--- src/rtl/c880_test_sequencer.sv ---
// c880_test_sequencer: LFSR-driven pattern sequencer that applies pseudo-random
// vectors to a suspect and a golden c880 netlist and scores their outputs.
//
// Ports
//   clk            : clock, all state updates on its rising edge
//   rst            : synchronous active-high reset
//   start          : single-cycle run request (honoured in IDLE only)
//   abort          : terminates a run in SEED/APPLY/CAPTURE
//   num_patterns   : number of patterns to apply, sampled on start
//   seed           : 60-bit LFSR seed, sampled on start (0 means all-ones)
//   dut_in         : 60-bit stimulus shared by suspect and golden netlists
//   dut_out        : 26-bit outputs of the suspect netlist
//   gold_out       : 26-bit outputs of the golden netlist
//   busy           : high whenever the sequencer is not in IDLE
//   done           : one-cycle pulse at run end
//   mismatch_cnt   : number of failing patterns (saturating)
//   first_fail_idx : index of the first failing pattern
//   first_fail_vld : first_fail_idx is valid
//   signature      : MISR of dut_out over all captures
//
// Optional feature: define SIG_COMPACT_EN to build the 26-bit output MISR;
// without it signature is tied to zero.

module c880_test_sequencer #(
    parameter int unsigned SETTLE_CYCLES = 2,
    parameter int unsigned CNT_W         = 16
) (
    input  logic             clk,
    input  logic             rst,
    input  logic             start,
    input  logic             abort,
    input  logic [CNT_W-1:0] num_patterns,
    input  logic [59:0]      seed,
    output logic [59:0]      dut_in,
    input  logic [25:0]      dut_out,
    input  logic [25:0]      gold_out,
    output logic             busy,
    output logic             done,
    output logic [CNT_W-1:0] mismatch_cnt,
    output logic [CNT_W-1:0] first_fail_idx,
    output logic             first_fail_vld,
    output logic [25:0]      signature
);

    localparam int unsigned IN_W  = 60;
    localparam int unsigned OUT_W = 26;
    localparam int unsigned SET_W = 4;

    localparam logic [2:0] S_IDLE    = 3'd0;
    localparam logic [2:0] S_SEED    = 3'd1;
    localparam logic [2:0] S_APPLY   = 3'd2;
    localparam logic [2:0] S_CAPTURE = 3'd3;
    localparam logic [2:0] S_DONE    = 3'd4;

    logic [2:0]       state;
    logic [2:0]       next_state;
    logic [IN_W-1:0]  lfsr;
    logic [CNT_W-1:0] idx;
    logic [CNT_W-1:0] num_r;
    logic [SET_W-1:0] settle_cnt;

    logic [IN_W-1:0]  lfsr_nxt_c;
    logic             fail_c;
    logic             last_c;
    logic             settle_end_c;

    assign lfsr_nxt_c   = {lfsr[IN_W-2:0], lfsr[IN_W-1] ^ lfsr[IN_W-2]};
    assign fail_c       = |(dut_out ^ gold_out);
    assign last_c       = (idx == num_r - CNT_W'(1));
    assign settle_end_c = (settle_cnt == SET_W'(SETTLE_CYCLES - 1));

    // Next-state logic
    always_comb begin
        next_state = state;
        case (state)
            S_IDLE:    if (start) next_state = S_SEED;
            S_SEED:    next_state = (abort || num_r == '0) ? S_DONE : S_APPLY;
            S_APPLY: begin
                if (abort)             next_state = S_DONE;
                else if (settle_end_c) next_state = S_CAPTURE;
            end
            S_CAPTURE: next_state = (abort || last_c) ? S_DONE : S_APPLY;
            S_DONE:    next_state = S_IDLE;
            default:   next_state = S_IDLE;
        endcase
    end

    // State register and datapath
    always_ff @(posedge clk) begin
        if (rst) begin
            state          <= S_IDLE;
            lfsr           <= '1;
            dut_in         <= '0;
            idx            <= '0;
            num_r          <= '0;
            settle_cnt     <= '0;
            busy           <= 1'b0;
            done           <= 1'b0;
            mismatch_cnt   <= '0;
            first_fail_idx <= '0;
            first_fail_vld <= 1'b0;
        end else begin
            state <= next_state;
            busy  <= (next_state != S_IDLE);
            done  <= (next_state == S_DONE);
            case (state)
                S_IDLE: begin
                    if (start) begin
                        // Seed and count are captured here; SEED applies them.
                        lfsr  <= (seed == '0) ? '1 : seed;
                        num_r <= num_patterns;
                    end
                end
                S_SEED: begin
                    idx            <= '0;
                    settle_cnt     <= '0;
                    mismatch_cnt   <= '0;
                    first_fail_idx <= '0;
                    first_fail_vld <= 1'b0;
                    if (next_state == S_APPLY) dut_in <= lfsr;
                end
                S_APPLY: begin
                    settle_cnt <= settle_cnt + SET_W'(1);
                end
                S_CAPTURE: begin
                    // Scored even when abort coincides with the capture.
                    if (fail_c) begin
                        if (mismatch_cnt != '1) mismatch_cnt <= mismatch_cnt + CNT_W'(1);
                        if (!first_fail_vld) begin
                            first_fail_idx <= idx;
                            first_fail_vld <= 1'b1;
                        end
                    end
                    if (next_state == S_APPLY) begin
                        lfsr       <= lfsr_nxt_c;
                        dut_in     <= lfsr_nxt_c;
                        idx        <= idx + CNT_W'(1);
                        settle_cnt <= '0;
                    end
                end
                default: ;
            endcase
        end
    end

`ifdef SIG_COMPACT_EN
    // Galois MISR, x^26 + x^6 + x^2 + x + 1, absorbing dut_out on each capture
    localparam logic [OUT_W-1:0] MISR_POLY = 26'h000_0047;

    always_ff @(posedge clk) begin
        if (rst) begin
            signature <= '0;
        end else if (state == S_SEED) begin
            signature <= '0;
        end else if (state == S_CAPTURE) begin
            signature <= {signature[OUT_W-2:0], 1'b0}
                       ^ (signature[OUT_W-1] ? MISR_POLY : '0)
                       ^ dut_out;
        end
    end
`else
    assign signature = '0;
`endif

endmodule
--- config.mk ---
export PLATFORM = asap7
export DESIGN_NAME = c880_test_sequencer
export DESIGN_NICKNAME = d
export VERILOG_FILES = /design/src/rtl/c880_test_sequencer.sv
export SDC_FILE = /design/constraint.sdc
export NUM_CORES = 1
export LEC_CHECK = 0
export ABC_CLOCK_PERIOD_IN_PS = 500
export BUFFER_PORTS_ARGS = -buffer_cell BUFx2_ASAP7_75t_R
export CORE_ASPECT_RATIO = 0.7
export CORE_MARGIN = 1
export CORE_UTILIZATION = 37
export CORNER = TC
export CTS_BUF_LIST = BUFx16f_ASAP7_75t_R
export DETAILED_ROUTE_END_ITERATION = 8
export GPL_TIMING_DRIVEN = 1
export PLACE_DENSITY = 0.65
export SLEW_MARGIN = 10
export SYNTH_ARGS = -nofsm -noshare
export SYNTH_HDL_FRONTEND = slang
export SYNTH_SLANG_ARGS = --single-unit
export TNS_END_PERCENT = 5
--- constraint.sdc ---
# times in ps, capacitances in fF
create_clock -name clk -period 500 [get_ports clk]
set_input_delay 25 -clock clk [delete_from_list [all_inputs] [get_ports clk]]
set_output_delay 25 -clock clk [all_outputs]
set_load 10 [all_outputs]
==> results.md, run 1 <==
- Root Driver: BUFx16f
- Crit path cell chain: AND5x2 > AND5x1 > XNOR2x2 > AO211x2 > OR5x1 > AO21x2 > BUFx24 > OA211x2 > OA21x2
- Crit Path Class: reg2reg
- Die Width: 26.8 µm
- CP max FO: 35
- Period Utilization, post-route: 0.981
- Switching Power: 0.370 mW
- Status: finished, final reports clean
- Leading area contributor after synthesis: DFFHQNx1
- Initial Util: 0.373
- Final hold vios: 0
- Area grow syn2layout: 16.4%
- Register area share after synthesis: 0.353
- Mapped Cells: 1335
- M4 routed WL: 338 µm
- Slew headroom: 0.276
- Drt pass-1 iters: 4
- Final slew viol count: 0
- Std cell rows: 64
- Top sig layer: M5
- Data required, critical path: 554 ps
- Post-route DRC: 0
- Internal: 0.873 mW
- Routed Antenna Nets: 0
- Core footprint: 427 µm²
- H-tree Lvls: 4
- GRT Total Usage: 0.0869
- Clock transition at path regs: 14 ps
- TritonCTS clock tree: done
- Post-Route WL: 3.77 mm
- CP Launch Type: flop
- Commonest non-fill, non-tap cell in the layout: BUFx2
- Via Count: 12400
- CP top delay family: simple AND/OR/NAND/NOR gates
- CTS Sinks: 193
- # nets final: 1679
- Slowest cell on crit path: DFFHQNx1
- Power Density: 6700 mW/mm²
- DIE AREA: 519 µm²
- Pin count of the biggest net entering global routing: 152
- First-pass GRT wire length: 5.77 mm
- Hold Path Class: in2reg
- Antenna cells: 0
- Syn Std Cell Area: 159 µm²
- Die height: 19.4 µm
- Max Cap Viol: 0
- RSZ-0062 raised after global routing: false
- Number of global-route vias before repair: 11400
- CP max stage delay: 65 ps
- Wl on M2: 1.63 mm
- Clock power share: 0.366
- Worst clock skew: 9.34 ps
- Total grt overflow: 0
- Max Freq: 2.04 GHz
- Data arrival, critical path: 545 ps
- Post-synth top area share: 0.353
- Combinational share of power: 0.211
- Final Util: 0.434
- Distinct cells, synth: 36
- Cts repair resizes: 0
- Sw Ratio: 0.298
- Ys flop type: DFFHQNx1
- CTS buffer count: 17
- Share of post-route cells with drive strength above 1: 0.391
- Flops & latches, synth: 193
- 1st-iter DRT viols: 310
- Min Tclk post-route: 490 ps
- Port Buf Inserts: 226
- Sequential cell fraction of total power: 0.423
- I/O pins: 253
- Setup TNS: 0 ps
- Clock latency on the worst-skew pair: 65 ps
- Buf/Inv on CP: 1
- Post-DP HPWL: 2.76 mm
- Drt wl/cell: 2.24 µm
- GP Congestion: 0.579
- CP Capture Type: flop
- Worst Max-Slew Pin Slew: 232 ps
- Peak supply drop: 3.61 mV
- Final setup fails: 0
- Most frequent cells in the layout: BUFx2, INVx1, DFFHQNx1, OA211x2, NOR2x1
- Asr flop ratio synth: 0
- Clk buf depth: 2
- Ys Warns: 1
- Pleak: 174 nW
- Synth area leaders: DFFHQNx1, OA211x2, NOR2x1
- Syn Area/Cell: 0.119 µm²
- M3 wire len: 1.61 mm
- Avg Vias per Cell: 7.34
==> power groups by stage <==
stage          combinational, mW  sequential [mW]  clock [mW]
6_report                   0.262            0.526       0.455
5_1_grt                    0.273            0.528       0.473
2_1_floorplan              0.215            0.536           0
3_5_place_dp               0.259            0.539           0
4_1_cts                    0.261            0.527       0.459
3_3_place_gp               0.257            0.539           0
==> sequential cells by signal, indices dropped and copies added, names as in the netlist <==
name and count:
idx 16, dut_in 60, settle_cnt 4, mismatch_cnt 16
num_r 16, first_fail_vld 1, state 2, lfsr 60
done 1, busy 1, first_fail_idx 16
==> per-layer routing <==
layer	track usage	up-vias
M1	-	4871
M7	0	-
M4	0.0314	181
M2	0.214	6597
M6	0	0
M5	0.0265	0
M3	0.153	732
==> worst min-delay path, delay by kind of cell <==
kind | cells | cell delay [ps]
buf+inv | 2 | 32
compound gates | 1 | 30
==> synthesized netlist by cell type (11+ instances only) <==
cell / count
XNOR2x2: 11
BUFx2: 109
OR2x2: 11
AOI21x1: 48
NAND2x1: 115
AO21x1: 28
AND3x1: 12
XOR2x2: 25
OA211x2: 139
OA21x2: 90
OR3x1: 98
AND4x1: 12
OR5x1: 17
DFFHQNx1: 193
OR4x1: 21
AND5x1: 13
INVx1: 202
NOR2x1: 131
OAI21x1: 12
==> through the flow <==
step,std cells,hold WS (ps),power (mW),instance area [µm²],worst slack [ps]
after floorplan,1360,44.4,0.751,160,68.3
after global placement,1636,58.9,0.796,176,26.8
after detailed placement,1636,59.5,0.798,176,20.4
after CTS,1681,6.41,1.25,185,14.4
after global routing,1687,8.24,1.27,185,5.26
final,1687,10.3,1.24,185,9.54
==> timing repair <==
action | 4_1_cts | 5_1_grt
setup buffers | 0 | 5
setup endpoints to repair | 0 | 12
hold buffers | 14 | 0
endpoints found under the hold margin | 14 | 0
==> final timing paths <==
check / slack, ps / depth (start not counted) / start / to
max: 10 / 9 / num_r[4] / dut_in[32]
min reg2reg: 59 / 1 / settle_cnt[3] / settle_cnt[3]
min: 10 / 3 / num_patterns[1] / num_r[1]
max reg2reg: 10 / 9 / num_r[4] / dut_in[32]
==> layout make-up <==
| class | instances | area [µm²] |
|---|---|---|
| Clock buffer | 18 | 5.77 |
| Sequential cell | 193 | 56.3 |
| Clock inverter | 13 | 1.49 |
| Tie cell | 26 | 1.14 |
| Tap cell | 128 | 3.73 |
| Fill cell | 2098 | 242 |
| Timing Repair Buffer | 288 | 23.2 |
| Multi-Input combinational cell | 819 | 85.0 |
| Inverter | 202 | 8.86 |
==> kinds of logic after synthesis <==
| group | after synthesis | synth area share |
|---|---|---|
| AOI/OAI and AO/OA | 342 | 0.243 |
| xor gates and xnor gates | 36 | 0.0362 |
| buffers and inverters | 322 | 0.114 |
| DFF | 193 | 0.353 |
| other | 1 | 0.000274 |
| and+or+nand+nor | 441 | 0.253 |
Power figures use the tool's default switching activity.
==> inputs of run 2 (changes only) <==
--- a/config.mk
+++ b/config.mk
@@ -15,6 +15,7 @@
 export DETAILED_ROUTE_END_ITERATION = 8
 export GPL_TIMING_DRIVEN = 1
 export PLACE_DENSITY = 0.65
+export SETUP_SLACK_MARGIN = 10.0
 export SLEW_MARGIN = 10
 export SYNTH_ARGS = -nofsm -noshare
 export SYNTH_HDL_FRONTEND = slang
==> results.md, run 2 (synthesized netlist as in run 1, its figures left out) <==
- 1st-iter DRT viols: 310
- Reg2Reg Depth: 9
- Post-Route WL: 3.77 mm
- Root Driver: BUFx16f
- Area grow syn2layout: 16.4%
- Multi-input gate area: 85.0 µm²
- Post-DP HPWL: 2.76 mm
- Largest regs: dut_in: 60 flops, lfsr: 60 flops
- RSZ-0062 raised after global routing: true
- Power Density: 6700 mW/mm²
- Most frequent cells in the layout: BUFx2, INVx1, DFFHQNx1, OA211x2, NOR2x1
- Sw Ratio: 0.298
- Worst Max-Slew Pin Slew: 232 ps
- Share of post-route cells with drive strength above 1: 0.391
- Clk buf depth: 2
- Internal: 0.873 mW
- CTS buffer count: 17
- CP Launch Type: flop
- Setup TNS: 0 ps
- TritonCTS clock tree: done
- Core footprint: 427 µm²
- Clock latency on the worst-skew pair: 65 ps
- Hold path cells: 3
- Pre-CTS setup slack: 20.4 ps
- Status: finished, final reports clean
- Max Freq: 2.04 GHz
- Std cell rows: 64
- Filler cells: 2098
- GRT Total Usage: 0.0869
- Worst clock skew: 9.34 ps
- DP Cell Count: 1636
- GP Congestion: 0.579
- Combinational share of power: 0.211
- Data arrival, critical path: 545 ps
- Final hold vios: 0
- First-pass GRT wire length: 5.77 mm
- H-tree Lvls: 4
- Max Cap Viol: 0
- CTS Sinks: 193
- Die height: 19.4 µm
- Final Util: 0.434
- Antenna cells: 0
- Final setup fails: 0
- DIE AREA: 519 µm²
- Storage element area: 56.3 µm²
- Drt wl/cell: 2.24 µm
- Min Tclk post-route: 490 ps
- Hold Path Class: in2reg
- Switching Power: 0.370 mW
- I/O pins: 253
- Die Width: 26.8 µm
- CP max FO: 35
- Sequential cell fraction of total power: 0.423
- Slew headroom: 0.276
- Total grt overflow: 0
- Crit Path Class: reg2reg
- Final slew viol count: 0
- Avg Vias per Cell: 7.34
- Port Buf Inserts: 226
- Initial Util: 0.373
- Pleak: 174 nW
- Clock power share: 0.366
- Via Count: 12400
- Peak supply drop: 3.61 mV
- Period Utilization, post-route: 0.981
- Setup WS post-layout: 9.54 ps
- Drt pass-1 iters: 4
- Post-route non-filler standard cell count: 1687
- CP Capture Type: flop
- Number of global-route vias before repair: 11400
- Clock transition at path regs: 14 ps
- Total Power: 1.24 mW
- Data required, critical path: 554 ps
- Post-route DRC: 0
- # nets final: 1679
- Routed Antenna Nets: 0
- Commonest non-fill, non-tap cell in the layout: BUFx2
- Pin count of the biggest net entering global routing: 152
-- run 2: cell counts in the layout (fill, tap and decap cells not counted) --
Identical to the previous run, type by type.
-- run 2: power groups by stage --
stage	clock [mW]	sequential [mW]	combinational (mW)
floorplan	0	0.536	0.215
finish	0.455	0.526	0.262
CTS	0.459	0.527	0.261
global route	0.473	0.528	0.273
detailed placement	0	0.539	0.259
global placement	0	0.539	0.257
-- run 2: final cells by class --
class,count,area share
multi-input cells,819,0.458
flip-flops and latches,193,0.303
repair buffers,288,0.125
inverters,202,0.0478
clock buffers,18,0.0311
well taps,128,0.0201
clock inverters,13,0.00802
tie cells,26,0.00613
-- run 2: worst paths after layout --
kind / from / endpoint / slack, ps
max: num_r[4] / dut_in[32] / 10
max reg2reg: num_r[4] / dut_in[32] / 10
min reg2reg: settle_cnt[3] / settle_cnt[3] / 59
min: num_patterns[1] / num_r[1] / 10
-- run 2: critical path: stages (launching register included) --
cell,delay [ps]
DFFHQNx1,65
AND5x2,60
AND5x1,48
XNOR2x2,39
AO211x2,24
OR5x1,59
AO21x2,48
BUFx24,39
OA211x2,53
OA21x2,24
-- run 2: routing by layer --
| layer | vias up | part of all wire | routed length [µm] | global-route usage |
|---|---|---|---|---|
| M1 | 4871 | - | - | - |
| M7 | - | 0 | 0 | 0 |
| M2 | 6597 | 0.43 | 1630 | 0.214 |
| M6 | 0 | 0 | 0 | 0 |
| M4 | 181 | 0.090 | 338 | 0.0314 |
| M5 | 0 | 0.050 | 188 | 0.0265 |
| M3 | 732 | 0.43 | 1610 | 0.153 |
-- run 2: metrics by stage --
step,instance area (µm²),hold WS [ps]
6_report,185,10.3
5_1_grt,185,8.24
3_5_place_dp,176,59.5
3_3_place_gp,176,58.9
4_1_cts,185,6.41
2_1_floorplan,160,44.4
-- run 2: timing repair --
action / in CTS / in global routing
resized for setup: 0 / 0
hold buffers: 14 / 0
endpoints found under the hold margin: 14 / 0
setup buffers: 0 / 5
setup endpoints to repair: 0 / 30
==> inputs of run 3 (changes only) <==
--- a/config.mk
+++ b/config.mk
@@ -7,6 +7,8 @@
 export LEC_CHECK = 0
 export ABC_CLOCK_PERIOD_IN_PS = 500
 export BUFFER_PORTS_ARGS = -buffer_cell BUFx2_ASAP7_75t_R
+export CELL_PAD_IN_SITES_DETAIL_PLACEMENT = 0
+export CELL_PAD_IN_SITES_GLOBAL_PLACEMENT = 1
 export CORE_ASPECT_RATIO = 0.7
 export CORE_MARGIN = 1
 export CORE_UTILIZATION = 37
@@ -14,7 +16,7 @@
 export CTS_BUF_LIST = BUFx16f_ASAP7_75t_R
 export DETAILED_ROUTE_END_ITERATION = 8
 export GPL_TIMING_DRIVEN = 1
-export PLACE_DENSITY = 0.65
+export PLACE_DENSITY = 0.78
 export SETUP_SLACK_MARGIN = 10.0
 export SLEW_MARGIN = 10
 export SYNTH_ARGS = -nofsm -noshare
==> results.md, run 3 (synthesized netlist as in run 1, its figures left out) <==
- Status: finished, final reports clean
- CP top delay family: simple AND/OR/NAND/NOR gates
- CP max FO: 45
- GRT Total Usage: 0.0883
- Min Tclk post-route: 487 ps
- Post-Route WL: 3.85 mm
- Multi-input gate area: 85.0 µm²
- Routed Antenna Nets: 0
- Slowest cell on crit path: DFFHQNx1
- M3 wire len: 1.65 mm
- Share of post-route cells with drive strength above 1: 0.387
- Worst clock skew: 7.07 ps
- H-tree Lvls: 4
- CP Launch Type: flop
- Crit Path Class: reg2reg
- Antenna cells: 0
- Initial Util: 0.373
- Largest regs: dut_in: 60 flops, lfsr: 60 flops
- Data arrival, critical path: 542 ps
- Drt wl/cell: 2.30 µm
- Final Util: 0.430
- Core footprint: 427 µm²
- Period Utilization, post-route: 0.974
- Area grow syn2layout: 15.3%
- Max Freq: 2.05 GHz
- Pleak: 171 nW
- Crit path cell chain: AND5x2 > BUFx3 > AND3x1 > OR4x1 > AO211x2 > OR5x1 > AO21x2 > BUFx10 > OA211x2 > OR3x1
- Std cell rows: 64
- Sequential cell fraction of total power: 0.424
- RSZ-0062 raised after global routing: false
- Cts repair resizes: 0
- Hold Path Class: in2reg
- I/O pins: 253
- Root Driver: BUFx16f
- Avg Vias per Cell: 7.37
- Setup TNS: 0 ps
- First-pass GRT wire length: 5.83 mm
- Die height: 19.4 µm
- Sw Ratio: 0.299
- Power Density: 6760 mW/mm²
- Pre-CTS setup slack: 22.8 ps
- Most frequent cells in the layout: BUFx2, INVx1, DFFHQNx1, OA211x2, NOR2x1
- Worst Max-Slew Pin Slew: 275 ps
- Final slew viol count: 0
- Worst R2R Setup Slack: 13 ps
- Hold WS: 12.0 ps
- Data required, critical path: 555 ps
- Clock latency on the worst-skew pair: 64 ps
- Peak supply drop: 3.71 mV
- Clock transition at path regs: 13 ps
- Storage element area: 56.3 µm²
- CP max stage delay: 64 ps
- Internal: 0.870 mW
- Number of global-route vias before repair: 11200
- CTS Sinks: 193
- CTS buffer count: 17
- Clock power share: 0.367
- Via Count: 12300
- Post-route DRC: 0
- 1st-iter DRT viols: 361
- Setup WS post-layout: 12.8 ps
- Port Buf Inserts: 226
- Filler cells: 2168
- Pin count of the biggest net entering global routing: 152
- M4 routed WL: 324 µm
- Switching Power: 0.372 mW
- GP Congestion: 0.590
- Clk buf depth: 2
- Final setup fails: 0
- # nets final: 1667
- Combinational share of power: 0.209
- Final hold vios: 0
- CP Capture Type: flop
- Die Width: 26.8 µm
- Drt pass-1 iters: 4
- Slew headroom: 0.142
- Buf/Inv on CP: 2
- Commonest non-fill, non-tap cell in the layout: BUFx2
- Max Cap Viol: 0
- Wl on M2: 1.70 mm
- Total grt overflow: 0
- TritonCTS clock tree: done
- DIE AREA: 519 µm²
- Post-DP HPWL: 2.76 mm
[run 3: what timing repair did]
item / CTS / global route
endpoints found under the hold margin: 14 / 0
setup endpoints to repair: 0 / 48
hold buffers: 14 / 0
setup buffers: 0 / 3
[run 3: worst paths after layout]
check,cells after the start,to,startpoint
worst max-delay path,10,lfsr[30],num_r[4]
worst min-delay path,3,num_r[3],num_patterns[3]
worst max register to register,10,lfsr[30],num_r[4]
worst min register to register,1,settle_cnt[3],settle_cnt[3]
[run 3: stage by stage]
step           instance area, µm²  power [mW]  instances
2_1_floorplan                 160       0.751       1360
3_3_place_gp                  175       0.793       1626
3_5_place_dp                  175       0.795       1626
4_1_cts                       183        1.25       1671
5_1_grt                       184        1.27       1675
6_report                      184        1.24       1675
[run 3: area by class of cell]
| class | instances | area share |
|---|---|---|
| clock buffer | 18 | 0.0314 |
| clock inverter | 13 | 0.00698 |
| inverter | 202 | 0.0482 |
| multi-input combinational | 819 | 0.462 |
| sequential | 193 | 0.306 |
| tap | 128 | 0.0203 |
| tie | 26 | 0.00619 |
| timing repair buffer | 276 | 0.118 |
[run 3: layer usage]
layer / vias to the layer above / track usage / share of wire
M3: 695 / 0.153 / 0.43
M1: 4847 / - / -
M2: 6620 / 0.217 / 0.44
M6: 0 / 0 / 0
M4: 180 / 0.0354 / 0.084
M7: - / 0 / 0
M5: 0 / 0.0283 / 0.046
[run 3: tightest hold or removal path, delay by kind of cell]
kind | cells | cell delay (ps)
AOI/OAI and AO/OA | 1 | 30
buffers and inverters | 2 | 32
[run 3: power by group through the flow]
stage | combinational, mW | clock, mW | sequential (mW)
after floorplan | 0.215 | 0 | 0.536
after global placement | 0.254 | 0 | 0.540
after detailed placement | 0.256 | 0 | 0.539
after CTS | 0.258 | 0.462 | 0.527
after global routing | 0.270 | 0.476 | 0.528
final | 0.259 | 0.456 | 0.527
